File: src/rtl/up_down_counter_if.sv
// Control/status bundle for up_down_counter: load/count controls in, value and terminal-count flag out.
interface up_down_counter_if #(
  parameter int N = 11
);
  logic         Load;
  logic [N-1:0] In;
  logic         En;
  logic         Din;
  logic [N-1:0] Out;
  logic         Cout;

  modport master (output Load, In, En, Din, input Out, Cout);
  modport slave  (input Load, In, En, Din, output Out, Cout);
endinterface

File: src/rtl/up_down_counter.sv
// N-bit up/down counter with parallel load, count enable and combinational terminal-count flag.
// Optional build macro UPDOWN_SATURATE_EN: saturate at the end values instead of wrapping.
module up_down_counter #(
  parameter int N = 11
) (
  input  logic                 clk,
  input  logic                 rst_n,
  up_down_counter_if.slave     bus
);

  localparam logic [N-1:0] CNT_MAX = {N{1'b1}};
  localparam logic [N-1:0] CNT_ZERO = {N{1'b0}};
  localparam logic [N-1:0] CNT_ONE = {{(N-1){1'b0}}, 1'b1};

  logic [N-1:0] cnt_q;
  logic [N-1:0] cnt_d;
  logic         at_term_s;

  // Terminal value for the selected direction: all-ones going up, zero going down.
  always_comb begin
    at_term_s = 1'b0;
    if (bus.Din) begin
      at_term_s = (cnt_q == CNT_ZERO);
    end else begin
      at_term_s = (cnt_q == CNT_MAX);
    end
  end

  // Next count: load beats count, count beats hold.
  always_comb begin
    cnt_d = cnt_q;
    if (bus.Load) begin
      cnt_d = bus.In;
    end else if (bus.En) begin
`ifdef UPDOWN_SATURATE_EN
      if (at_term_s) begin
        cnt_d = cnt_q;
      end else if (bus.Din) begin
        cnt_d = cnt_q - CNT_ONE;
      end else begin
        cnt_d = cnt_q + CNT_ONE;
      end
`else
      if (bus.Din) begin
        cnt_d = cnt_q - CNT_ONE;
      end else begin
        cnt_d = cnt_q + CNT_ONE;
      end
`endif
    end else begin
      cnt_d = cnt_q;
    end
  end

  // Counter register, cleared asynchronously.
  always_ff @(posedge clk or negedge rst_n) begin
    if (!rst_n) begin
      cnt_q <= CNT_ZERO;
    end else begin
      cnt_q <= cnt_d;
    end
  end

  assign bus.Out = cnt_q;
  // Gated by rst_n so controls left active during reset cannot raise the flag.
  assign bus.Cout = rst_n & ~bus.Load & bus.En & at_term_s;

endmodule

File: src/flat_wrapper.sv
// flat-port wrapper written by rule: the top's interface ports become plain ports
module up_down_counter_flat 
#(
  parameter int N = 11
)
  (clk, rst_n, bus_Load, bus_In, bus_En, bus_Din, bus_Out, bus_Cout);
  up_down_counter_if #(.N(N)) bus_i ();
  input  logic clk;
  input  logic rst_n;
  input wire logic [$bits(bus_i.Load)-1:0] bus_Load;
  input wire logic [$bits(bus_i.In)-1:0] bus_In;
  input wire logic [$bits(bus_i.En)-1:0] bus_En;
  input wire logic [$bits(bus_i.Din)-1:0] bus_Din;
  output wire logic [$bits(bus_i.Out)-1:0] bus_Out;
  output wire logic [$bits(bus_i.Cout)-1:0] bus_Cout;
  assign bus_i.Load = bus_Load;
  assign bus_i.In = bus_In;
  assign bus_i.En = bus_En;
  assign bus_i.Din = bus_Din;
  assign bus_Out = bus_i.Out;
  assign bus_Cout = bus_i.Cout;
  up_down_counter #(.N(N)) u_core (.clk(clk), .rst_n(rst_n), .bus(bus_i));
endmodule
File: config.mk
export PLATFORM = ihp-sg13g2
export DESIGN_NAME = up_down_counter_flat
export DESIGN_NICKNAME = d
export VERILOG_FILES = /design/src/rtl/up_down_counter_if.sv /design/src/rtl/up_down_counter.sv /design/src/flat_wrapper.sv
export SDC_FILE = /design/constraint.sdc
export NUM_CORES = 1
export LEC_CHECK = 0
export BUFFER_PORTS_ARGS = -buffer_cell sg13g2_buf_2
export CAP_MARGIN = 20
export CORE_ASPECT_RATIO = 0.9
export CORE_MARGIN = 22
export CORE_UTILIZATION = 25
export CTS_BUF_LIST = sg13g2_buf_4 sg13g2_buf_8
export CTS_CLUSTER_SIZE = 6
export DETAILED_ROUTE_END_ITERATION = 10
export GPL_TIMING_DRIVEN = 0
export HOLD_SLACK_MARGIN = 0.06
export PLACE_DENSITY = 0.47
export SYNTH_ARGS = -nofsm -noshare
export SYNTH_HDL_FRONTEND = slang
export SYNTH_SLANG_ARGS = --single-unit
File: constraint.sdc
create_clock -name clk -period 1.58 [get_ports clk]
set_input_delay 0.395 -clock clk [delete_from_list [all_inputs] [get_ports clk]]
set_output_delay 0.395 -clock clk [all_outputs]
set_load 0.05 [all_outputs]
==> Word level (Yosys, flattened, before mapping) <==
Cells that the tools add are included.
Widths: inputs -> output; s select.
{ "word_totals": {"elab_cells": 14, "register_bits": 11} }
{ "op_classes": {"n_reduce_logical": 2, "mux": 4, "add_sub_neg": 2, "bitwise": 4, "eq_ne": 1} }
{ "ops": {"columns": ["operator", "count"], "rows": [
  ["$mux 11", 3],
  ["$add 11x1->11 const B", 1],
  ["$eq 11x11->1 const B", 1],
  ["$logic_not 11->1", 1],
  ["$sub 11x1->11 const B", 1],
  ["$and 1x1->1", 3],
  ["$reduce_bool 2->1", 1],
  ["$mux 1", 1],
  ["$not 1->1", 1]
]} }

==> Longest topological paths before layout <==
Gate-level depths: netlist of run 1.
{ "depth": {"ltp_word": 4, "depth_mapped": 6} }

==> Worst setup path after synthesis of run 1 <==
No wires, ideal clock.
{ "synth_timing": {"kind": "reg-to-output", "start": "register u_core.cnt_q[0], in the netlist u_core.bus.Out[0]", "end": "output port bus_Cout", "path_buffers": 0, "stages_incl_launch_ff": 6, "required_ns": 1.185, "t_arrival_ns": 1.390, "slack_ns": -0.205, "cell_sequence": "dfrbpq_1 nand2_2 nor3_1 nand2_1 mux2_1 nor3_1"} }
{ "synth_via": {"elab_chain_len": 3, "elab_cells_between_ends": 4, "cone_classes": "eq/ne (1); mux (1); bitwise (1); reduce/logical (1)"} }
{ "synth_lines": {"columns": ["item", "line", "text"], "rows": [
  ["start: declaration", "up_down_counter.sv:15", "logic [N-1:0] cnt_q;"],
  ["start signal: assignment", "up_down_counter.sv:60", "cnt_q <= cnt_d;"],
  ["$eq 11x11->1 or $logic_not 11->1 (tied branches)", "up_down_counter.sv:25, up_down_counter.sv:23", null],
  ["$mux 1 *", "up_down_counter.sv:22", "if (bus.Din) begin"],
  ["$and 1x1->1 *", "up_down_counter.sv:66", "assign bus.Cout = rst_n & ~bus.Load & bus.En & at_term_s;"],
  ["end: declaration", "flat_wrapper.sv:15", "output wire logic [$bits(bus_i.Cout)-1:0] bus_Cout;"]
]} }
Mark *: on every way between the ends. The rest lies on a longest branch, timed or not.

==> Worst setup path in the final report of run 1 <==
{ "layout_timing": {"start": "register u_core.cnt_q[6], in the netlist u_core.bus.Out[6]", "end": "output port bus_Cout"} }
The elaborated chain is that of the path after synthesis.

==> impl_summary.md, run 1 <==
CTS
The number of clock buffers inserted by TritonCTS is 3. CTS built an H-tree with a depth of 1. The clock network latency to the later pin of the worst-skew pair is between 0.15 and 0.2 ns.

The clock root buffer is sg13g2_buf_4. TritonCTS built the clock tree. The clock transition at the registers of the reported paths is ~0.05 ns. The clock passes through at most 2 buffers. Buffers inserted to repair hold after CTS numbered 0. The TritonCTS sink count is 11.

Timing
Setup repair after global routing could not meet its margin everywhere. Dividing the final minimum period by the clock period gives 1.009. The total of endpoints with negative setup slack in the final report is 1.

The count of final max-slew check failures is 0. Timing would allow up to ~0.63 GHz. The count of final hold-check violations was 0. Measured against its own limit, the worst slew margin works out to 0.9040. The smallest clock period supported by the final layout is computed as 1.595 ns.

Clock skew on the completed layout was measured at a little under 0.004 ns. In the final timing run, aggregate negative setup slack is -0.01451 ns. The worst-case setup margin in the final layout is -0.01451 ns. The number of max-fanout violations in the final report is 0.

At the pin with the least slew margin, the transition time is 0.2407 ns.

Setup path
The signal on the critical path passes through nand4_1 > nor3_2 > nand2_1 > mux2_1 > nor3_2 > buf_8. The most frequent cell on the critical path is sg13g2_nor3_2. The start-to-end type of the worst setup path is reg2out. The critical path capture point type is a primary output. The highest fanout seen on the critical path is 6. In this run the critical register-to-register path is captured at u_core.bus.Out[9].

The data arrival time of the worst path is 1.20 ns. The critical path startpoint is u_core.bus.Out[6]. The setup slack of the most critical reg-to-reg path is 0.39 ns. The element type at the critical path start is a flop. The data required time of the critical path is roughly 1.2 ns.

The critical register-to-register path startpoint is u_core.bus.Out[6]. The largest single stage delay on the critical path is 0.23 ns. Counting cells, the worst reg-to-reg path comes to 7. The slowest stage of the critical path belongs to the cell sg13g2_dfrbpq_2.

Floorplan
For this configuration, the core starts out at a cell density of 0.2646. The initialized floorplan defines 18 standard-cell rows. The width of the die is 123.6 um. The total area inside the core boundary comes to roughly 0.0054 mm^2. The number of tap cells added at floorplan is 0. The floorplan die area is 0.01430 mm^2. From bottom edge to top edge, the die measures 115.7 um.

The number of placed I/O pins is 28.

Placed design
In this run, placement finished with an instance count of 123. The count of input and output buffers is 26. At the end of routability-driven placement, the weighted congestion stood at 0.5052. The standard cell area after detailed placement is ~0.0017 mm^2.

The HPWL after detailed placement is 2891 um. OpenSTA, run right after detailed placement, puts the worst setup slack at -0.1408 ns.

GRT
For this run, global-route usage on Metal4 was measured as 0. The first-pass GRT wire length is approximately 5700 um. For this run, global-route usage on Metal3 was measured as 0.05725.

For this run, global-route usage on Metal2 was measured as 0.09044. For this run the aggregate overflow at the end of global routing stands at 0. The number of antenna violations at the first check in global routing came to 0. The most used routing layer is Metal2. The maximum number of pins on one net before global-route repair is 9. In the global route stage, overall resource usage came out at 0.03593. The number of global-route vias before repair is 843.

Worst hold path
The worst hold path was traced through 3 stages. The path class of the tightest hold or removal check is in2reg. In this run the most critical hold path is launched from bus_In[0]. The worst-case hold path end point is u_core.bus.Out[0].

Layout
The number of fill cells is 369. Compared with the post-synthesis result, the final layout area differs by 30.79%. The antenna diode count is 0. In the final layout, the share of cells above drive strength 1 is 0.3407.

The leading cell type in the layout, fill and taps excluded is sg13g2_buf_2. The area taken by multi-input logic gates is 852.8 um^2. The flip-flop count of the largest register, all copies and words added is 11.

After routing the design area is 0.001865 mm^2. The sequential cell area in the final layout is 547.9 um^2. The net count reported at finish is 152. For this run, the number of standard cells in the final layout without fillers is 135. The top cell types in the final layout, fill and taps aside, are sg13g2_buf_2 (27), sg13g2_buf_1 (14), sg13g2_o21ai_1 (10).

Synth
In this run the mean area of a mapped cell was 15.67 um^2. The number of nets handed over by synthesis was 107. The count of yosys warnings during synthesis is 1.

Counting flops and latches in the post-synthesis netlist gives 11. The proportion of netlist area held by the largest area contributor is 0.3779. The cell accounting for the most synthesized area is sg13g2_dfrbpq_1. The mapped netlist covers between 0.001 and 0.0015 mm^2. Yosys attributes the largest share of cell area to sg13g2_dfrbpq_1 (38%), sg13g2_mux2_1 (10%), sg13g2_xnor2_1 (9.2%). The synthesized netlist contains 26 unique library cells. For this run, the register share of the synthesized area comes to 0.3779. The cell count after synthesis came out at 91.

Route
The post-route Metal2 wirelength is about 2000 um. The detailed-route vias per instance is 5.889. The number of nets still failing antenna checks after routing is 0. For this block, the initial DRC count from the detailed router was 88. For this block, the routed nets add up to 3738 um of wire. In the detailed route, the total length drawn on Metal4 is 51 um. The amount of wire on Metal3 after detailed routing is about 1700 um.

After detailed routing, the average wire length per cell comes to around 28 um. The number of search-and-repair iterations in the first detailed-routing pass is 4. For this run, design rule violations remaining after detail routing come to 0. For this block, the via count after detailed routing is around 800.

Pwr
Cell internal power was estimated by the tool at 0.5831 mW. The leakage power total is 226.0 nW. The clock group share of total power is 0.169. Of the total power, registers draw 0.550. Of the total power, the share spent switching nets is 0.2872. The portion of total power attributed to combinational logic is 0.280.

The reported net switching power is around 0.24 mW. Power spread over the standard cell area amounts to 438.8 mW/mm^2. Across the VDD grid, the largest voltage drop is 3.495 mV.

Outcome
The flow ran to the end, but the final reports show violations. The final reports fail on setup timing.

Run
Across the run, the number of max-cap violations was 0.
## power groups by stage
| stage | Clock, mW | Combinational, mW | Sequential (mW) |
|---|---|---|---|
| after global placement | 0 | 0.209 | 0.453 |
| after detailed placement | 0 | 0.221 | 0.450 |
| after floorplan | 0 | 0.0915 | 0.503 |
| after CTS | 0.145 | 0.228 | 0.447 |
| final | 0.138 | 0.230 | 0.450 |
| after global routing | 0.155 | 0.246 | 0.455 |
## per-stage QoR
stage | power [mW] | util | hold slack, ns
finish | 0.8184 | 0.3461 | 0.3791
global route | 0.8566 | 0.3461 | 0.3803
CTS | 0.8194 | 0.3380 | 0.3734
detailed placement | 0.6710 | 0.3178 | 0.3736
global placement | 0.6622 | 0.3098 | 0.3667
floorplan | 0.5948 | - | 0.4786
## critical path, delay by kind of cell, from the launching register on
kind | cells | cell delay, ns
buffers and inverters | 1 | 0.12
flip-flops | 1 | 0.23
multiplexers | 1 | 0.14
AND/OR/NAND/NOR | 4 | 0.55
## metal layers
metal	part of all wire	vias to the layer above
Metal5	0	-
Metal4	0.014	0
Metal3	0.46	15
Metal2	0.53	364
Metal1	-	416
## area by class of cell
| type | instances | area share |
|---|---|---|
| clock inverter | 1 | 0.002918 |
| multi-input combinational | 73 | 0.4572 |
| timing repair buffer | 40 | 0.1946 |
| inverter | 3 | 0.008755 |
| buffer | 4 | 0.01946 |
| clock buffer | 3 | 0.02335 |
| sequential | 11 | 0.2938 |
## cell usage after synthesis
library cell	instances
sg13g2_a22oi_1	3
sg13g2_and2_1	1
sg13g2_and3_1	1
sg13g2_buf_1	3
sg13g2_buf_4	1
sg13g2_dfrbpq_1	11
sg13g2_inv_1	3
sg13g2_mux2_1	8
sg13g2_mux2_2	1
sg13g2_nand2_1	7
sg13g2_nand2_2	1
sg13g2_nand2b_1	1
sg13g2_nand2b_2	1
sg13g2_nand3_1	1
sg13g2_nand3b_1	2
sg13g2_nand4_1	1
sg13g2_nor2_1	7
sg13g2_nor3_1	6
sg13g2_nor3_2	1
sg13g2_nor4_1	5
sg13g2_o21ai_1	10
sg13g2_or2_1	2
sg13g2_or2_2	1
sg13g2_or4_1	2
sg13g2_xnor2_1	9
sg13g2_xor2_1	2
## what timing repair did
item	4_1_cts	5_1_grt
setup buffers	3	5
endpoints found under the setup margin	1	1
resized for setup	9	4
pin swaps	4	2
## worst max-delay path by stage
stage / slack [ns] / endpoint
after floorplan: 0.002 / bus_Cout
after global placement: -0.11 / bus_Cout
after detailed placement: -0.14 / bus_Cout
after CTS: 0.003 / bus_Cout
after global routing: -0.08 / bus_Cout
final: -0.01 / bus_Cout
## logic make-up after synthesis
group	share of synthesized area
and+or+nand+nor	0.2710
AOI/OAI and AO/OA	0.08644
xor gates and xnor gates	0.1120
DFF	0.3779
muxes	0.1158
buffers and inverters	0.03690
Power figures use the tool's default switching activity.
==> run 2, diff against run 1 <==
Settings changed: CELL_PAD_IN_SITES_DETAIL_PLACEMENT from default to 1, CELL_PAD_IN_SITES_GLOBAL_PLACEMENT from default to 2, GPL_ROUTABILITY_DRIVEN from default to 0, PLACE_DENSITY 0.47 to 0.67.
==> impl_summary.md, run 2 (synthesis gave the netlist of run 1 again) <==
Setup path
The critical path capture point type is a primary output. The critical register-to-register path startpoint is u_core.bus.Out[4]. The critical path in this run is classified as reg2out. The endpoint of the most critical register-to-register path is u_core.bus.Out[9]. The data required time of the critical path is 1.18 ns (about the same).

The highest fanout seen on the critical path came to 7 (+1). STA classifies the critical path startpoint as a flop. The setup slack of the most critical reg-to-reg path was 0.11 ns (-0.28 ns).

The count of cells along the worst register-to-register path was 13 (+6). The data arrival time of the worst path is 1.16 ns (-0.04 ns).

CTS
The TritonCTS clock tree is done. The clock transition at the registers of the reported paths is 0.04 ns (about the same). The clock network latency to the later pin of the worst-skew pair came to 0.17 ns (about the same). The TritonCTS sink count is 11 (unchanged). The hold buffer count at CTS is 0 (unchanged). The clock root buffer is sg13g2_buf_4. The number of H-tree levels came to 1 (unchanged). The deepest clock path buffer count came to 2 (unchanged). The number of clock buffers inserted by TritonCTS is 3 (unchanged).

Layout
Leaving out fill and tap cells, the most frequent cells in the layout are sg13g2_buf_2 (27), sg13g2_buf_1 (25), sg13g2_o21ai_1 (10). The antenna diode count was 0 (unchanged). The library cell used most frequently in the layout, excluding fill and tap cells, is sg13g2_buf_2. The layout overhead on the synthesized area is 38.30%. The final core area utilization is 0.3660 (+0.01987). The net count reported at finish came to 163 (+7.2%). The area taken by multi-input logic gates was 869.1 um^2 (+1.9%). The post-route cell area is 0.001972 mm^2 (+5.7%). The number of non-filler instances in the completed layout is 146 (+8.1%). The sequential cell area in the final layout was 549.8 um^2 (+0.33%). The flip-flop count of the largest register, all copies and words added is 11 (unchanged). The fraction of layout instances using a drive strength above 1 is 0.3356 (-0.005124).

The number of fill cells is 410 (+11%).

Timing
The total of endpoints with negative setup slack in the final report is 0 (-1). The maximum clock frequency is 0.6433 GHz (+2.6%). The count of final max-slew check failures is 0 (unchanged). The slew at the pin with the worst max-slew slack is 0.2304 ns (-0.01026 ns). The post-route clock period utilization is 0.9838 (-0.02539). The number of max-fanout violations in the final report is 0 (unchanged). The final clock skew was 0.0007636 ns (-0.003178 ns). The relative slew slack is 0.9081 (+0.004092).

The count of final hold-check violations is 0 (unchanged). The shortest clock period the worst path allows after layout is 1.554 ns (-0.04012 ns). Setup repair after global routing could not meet its margin everywhere.

Worst hold path
The worst hold path class is in2reg. The worst-case hold path end point is u_core.bus.Out[9]. The cell depth of the worst min-delay path is 3 (unchanged). The worst hold path begins at bus_In[9].

GRT
The overall track demand over capacity in global routing is 0.03838 (+0.002447). The number of global-route vias before repair is 854 (+1.3%). The number of antenna violations at the first check in global routing was 0 (unchanged). The first-pass GRT wire length came to 6033 um (+5.0%).

The maximum number of pins on one net before global-route repair is 9 (unchanged). The residual overflow from global routing came to 0 (unchanged).

Route
The violation count after the first detailed-routing iteration was 37 (-58%). The total via count after detailed routing is 819 (+3.0%). The final wirelength is 3966 um (+6.1%).

The number of search-and-repair iterations in the first detailed-routing pass was 4 (unchanged). The detailed-route vias per instance is 5.610 (-4.7%). The average routed wire per standard cell was 27.16 um (-1.9%).

The number of nets still failing antenna checks after routing was 0 (unchanged). The number of design rule violations left after detail routing came to 0 (unchanged).

Floorplan
The placement row count is 18 (unchanged). The initial cell density of the core is 0.2646 (unchanged). The number of tap cells added at floorplan is 0 (unchanged).

The core region area is 0.005389 mm^2 (unchanged). The die span in y is 115.7 um (unchanged). The width of the die is 123.6 um (unchanged).

The floorplan die area is 0.01430 mm^2 (unchanged). The number of placed I/O pins is 28 (unchanged).

Pwr
The portion of total power attributed to combinational logic is 0.295 (+0.015). The part of the power in registers came to 0.541 (-0.009). The reported net switching power is 0.2405 mW (+2.3%).

The maximum ir drop on the vdd rail was 3.434 mV (-1.7%). The total power density per cell area is 423.8 mW/mm^2 (-3.4%). The clock group share of total power is 0.164 (-0.005). The internal power component is 0.5952 mW (+2.1%). The leakage power total came to 207.6 nW (-8.2%). The switching share of total power was 0.2877 (+0.0004832).

Placed design
The count of input and output buffers came to 26 (unchanged). The standard cell area after detailed placement is 0.001713 mm^2 (unchanged). The total placed cells including tap cells was 123 (unchanged). The placed wire-length estimate after detailed placement is 3026 um (+4.7%).

Run
The reported max-cap violation count came to 0 (unchanged).

Outcome
The flow ran to the end, and the final reports show no timing, DRC or antenna violations.
-- run 2: cell count changes in the layout (fill, tap and decap cells not counted), sizes merged --
| cell | before | now |
|---|---|---|
| buf | 47 | 58 |
-- run 2: power groups by stage --
| stage | registers [mW] | logic [mW] | clock network, mW |
|---|---|---|---|
| CTS | 0.448 | 0.233 | 0.143 |
| floorplan | 0.503 | 0.0915 | 0 |
| detailed placement | 0.449 | 0.222 | 0 |
| global route | 0.457 | 0.266 | 0.152 |
| finish | 0.452 | 0.246 | 0.137 |
| global placement | 0.453 | 0.210 | 0 |
-- run 2: how the worst max path moves through the flow --
stage,startpoint,end,slack [ns],cells past startpoint
after CTS,u_core.bus.Out[5],bus_Cout,0.01,7
after global routing,u_core.bus.Out[5],bus_Cout,-0.04,7
after floorplan,u_core.bus.Out[0],bus_Cout,0.002,5
after detailed placement,bus_Din,bus_Cout,-0.13,7
after global placement,bus_Din,bus_Cout,-0.13,7
final,u_core.bus.Out[5],bus_Cout,0.03,7
-- run 2: cell type report --
class                           count  share of cell area
Clock buffer                        3             0.02208
Buffer                              4             0.01840
Clock inverter                      1            0.002760
Inverter                            3            0.008280
Sequential cell                    11              0.2787
Multi-Input combinational cell     73              0.4407
Timing Repair Buffer               51              0.2291
-- run 2: critical path: stages (launching register included) --
cell and delay [ns]:
sg13g2_dfrbpq_2 0.19, sg13g2_buf_8 0.08, sg13g2_or4_1 0.21, sg13g2_nor2_2 0.08
sg13g2_nand2_1 0.06, sg13g2_mux2_1 0.13, sg13g2_nor3_2 0.11, sg13g2_buf_8 0.12
-- run 2: what timing repair did --
| item | 4_1_cts | 5_1_grt |
|---|---|---|
| endpoints found under the setup margin | 1 | 2 |
| pin swaps | 4 | 7 |
| gates resized for setup | 9 | 8 |
| setup buffers | 11 | 9 |
-- run 2: metrics by stage --
| stage | power [mW] | hold slack (ns) | setup WS [ns] | TNS (ns) |
|---|---|---|---|---|
| 2_1_floorplan | 0.5948 | 0.4786 | 0.002300 | 0 |
| 3_3_place_gp | 0.6626 | 0.3688 | -0.1335 | -0.1335 |
| 3_5_place_dp | 0.6715 | 0.3821 | -0.1299 | -0.1299 |
| 6_report | 0.8359 | 0.3755 | 0.02562 | 0 |
| 5_1_grt | 0.8746 | 0.3824 | -0.03889 | -0.03889 |
| 4_1_cts | 0.8235 | 0.3702 | 0.01153 | 0 |
-- run 2: layer usage --
metal   wire (um)  vias to the layer above  GRT usage
Metal5          0                        -          0
Metal4         76                        0          0
Metal3       1556                       17    0.05236
Metal2       2334                      361     0.1082
Metal1          -                      441          -
==> run 3, diff against run 2 <==
Settings changed: BUFFER_PORTS_ARGS -buffer_cell sg13g2_buf_2 to default, CORE_MARGIN 22 to 30, DONT_BUFFER_PORTS from default to 1, PLACE_DENSITY 0.67 to 0.58, RECOVER_POWER from default to 50.
==> impl_summary.md, run 3 (synthesis gave the netlist of run 1 again) <==
Layout
In the layout the commonest cells are sg13g2_buf_1 (19), sg13g2_o21ai_1 (10), sg13g2_xnor2_1 (9), sg13g2_dfrbpq_2 (9), sg13g2_mux2_1 (8). The fraction of layout instances using a drive strength above 1 is 0.2124 (-0.1232). The net count reported at finish came to 130 (-20%). The leading cell type in the layout, fill and taps excluded is sg13g2_buf_1. The number of non-filler instances in the completed layout is 113 (-23%).

The antenna diode count is 0 (unchanged). The flip-flop count of the largest register, all copies and words added is 11 (unchanged). From synthesis to final layout, the design area changed by 15.65%. The post-route cell area is 0.001649 mm^2 (-16%).

Route
The violation count after the first detailed-routing iteration was 13 (-65%). The routed wire length on Metal4 is 71 um (-6.6%). The amount of wire on Metal3 after detailed routing is 1875 um (+21%).

The final wirelength is 4174 um (+5.2%). The number of nets still failing antenna checks after routing is 0 (unchanged). The average routed wire per standard cell is 36.94 um (+36%).

The number of search-and-repair iterations in the first detailed-routing pass is 4 (unchanged). The detailed-route vias per instance is 6.540 (+17%). Signal routing reaches up to Metal4. The post-route Metal2 wirelength came to 2226 um (-4.6%).

The total via count after detailed routing was 739 (-9.8%). The number of design rule violations left after detail routing came to 0 (unchanged).

GRT
The overall track demand over capacity in global routing is 0.03094 (-0.007432). The maximum number of pins on one net before global-route repair came to 13 (+4). The number of antenna violations at the first check in global routing is 0 (unchanged). The number of global-route vias before repair is 776 (-9.1%). The first-pass GRT wire length is 6098 um (+1.1%).

The residual overflow from global routing is 0 (unchanged).

CTS
The number of clock buffers inserted by TritonCTS is 3 (unchanged). The clock network latency to the later pin of the worst-skew pair was 0.17 ns (about the same). The clock transition at the registers of the reported paths came to 0.05 ns (about the same). In this run the clock root is driven by a sg13g2_buf_4.

The TritonCTS sink count is 11 (unchanged). The TritonCTS clock tree is done. The deepest clock path buffer count is 2 (unchanged). The number of H-tree levels is 1 (unchanged).

Pwr
The reported net switching power is 0.2294 mW (-4.6%). The part of the power in registers is 0.662 (+0.121). The leakage power total is 229.5 nW (+11%). The switching share of total power was 0.2900 (+0.002287). The internal power component is 0.5614 mW (-5.7%). The portion of total power attributed to combinational logic is 0.160 (-0.135). The maximum ir drop on the vdd rail is 10.81 mV (+210%). The clock group share of total power was 0.178 (+0.014). The total power draw is 0.7910 mW (-5.4%). The total power density per cell area was 479.6 mW/mm^2 (+13%).

Placed design
The total placed cells including tap cells was 94 (-24%). The placed wire-length estimate after detailed placement was 3092 um (+2.2%). The worst slack at placement was -0.2304 ns (-0.1006 ns). The count of input and output buffers was 0 (-100%). The standard cell area after detailed placement is 0.001455 mm^2 (-15%).

Setup path
The data required time of the critical path is 1.18 ns (about the same). STA classifies the critical path endpoint as a primary output. The element type at the critical path start is a flop.

The data arrival time of the worst path came to 1.34 ns (+0.18 ns). The highest fanout seen on the critical path is 6 (-1). The critical path is of the reg2out type.

Floorplan
The number of tap cells added at floorplan is 0 (unchanged). The die span in y is 131.7 um (+14%). The width of the die is 139.6 um (+13%).

The core region area is 0.005389 mm^2 (unchanged). The number of placed I/O pins is 28 (unchanged). The placement row count was 18 (unchanged).

The floorplan die area came to 0.01838 mm^2 (+29%). The initial cell density of the core is 0.2646 (unchanged).

Timing
The count of final hold-check violations is 0 (unchanged). The maximum clock frequency is 0.5764 GHz (-10%). The post-route clock period utilization is 1.098 (+0.1143).

The number of max-fanout violations in the final report is 0 (unchanged). The relative slew slack was 0.8567 (-0.05140). Setup repair after global routing could not meet its margin everywhere. The final clock skew was 0.0008704 ns (+0.0001068 ns). The slew at the pin with the worst max-slew slack is 0.3593 ns (+0.1289 ns). The shortest clock period the worst path allows after layout is 1.735 ns (+0.1806 ns). The total of endpoints with negative setup slack in the final report came to 1 (+1). The final total negative setup slack is -0.1550 ns (-0.1550 ns). The count of final max-slew check failures is 0 (unchanged). The worst-case setup margin in the final layout was -0.1550 ns (-0.1806 ns).

Outcome
The checks that failed: setup timing. The flow ran to the end, but the final reports show violations.

Worst hold path
The path class of the tightest hold or removal check is in2async.

Run
The reported max-cap violation count came to 0 (unchanged).
==> run 3: cell count changes in the layout (fill, tap and decap cells not counted), sizes merged <==
cell / before / now
buf: 58 / 25
==> run 3: power groups by stage <==
stage                     Combinational, mW  Clock [mW]  Sequential (mW)
after floorplan                      0.0915           0            0.503
after global placement                0.105           0            0.522
after detailed placement              0.110           0            0.523
after CTS                             0.120       0.146            0.527
after global routing                  0.139       0.157            0.531
final                                 0.127       0.141            0.524
==> run 3: stage by stage <==
stage	utilization	hold slack (ns)
after floorplan	-	0.4786
final	0.3061	0.3151
after CTS	0.3017	0.3098
after global routing	0.3061	0.3095
after detailed placement	0.2700	0.4970
after global placement	0.2660	0.4922
==> run 3: final timing paths <==
| path | from | to | slack, ns | cells after the start |
|---|---|---|---|---|
| min in group clk | bus_In[9] | u_core.bus.Out[9] | 0.32 | 2 |
| min | rst_n | u_core.bus.Out[0] | 0.32 | 0 |
| max | u_core.bus.Out[3] | bus_Cout | -0.15 | 5 |
| min reg2reg | u_core.bus.Out[1] | u_core.bus.Out[1] | 0.49 | 2 |
| max reg2reg | u_core.bus.Out[3] | u_core.bus.Out[10] | 0.09 | 10 |
| max in group asynchronous | rst_n | u_core.bus.Out[3] | 1.24 | 0 |
==> run 3: routing by layer <==
layer,global-route usage,up-vias
Metal1,-,373
Metal2,0.07930,353
Metal3,0.04795,13
Metal4,0,0
Metal5,0,-
==> run 3: area by class of cell <==
cell class | instances | area, um^2
timing repair buffer | 18 | 134.3
fill | 403 | 3739
sequential | 11 | 555.2
multi-input combinational | 73 | 858.2
clock buffer | 3 | 43.55
inverter | 3 | 16.33
clock inverter | 1 | 5.443
buffer | 4 | 36.29
==> run 3: critical path, stage by stage (launching register included) <==
cell             delay [ns]
sg13g2_dfrbpq_2        0.30
sg13g2_nand4_1         0.21
sg13g2_nor3_2          0.13
sg13g2_nand2_1         0.07
sg13g2_mux2_1          0.14
sg13g2_nor3_2          0.31
==> run 3: timing repair <==
action | 4_1_cts | 5_1_grt
hold buffers | 0 | 0
gates resized for setup | 11 | 2
gates cloned | 0 | 0
setup buffers | 13 | 6
pin swaps | 5 | 7
endpoints found under the setup margin | 1 | 3
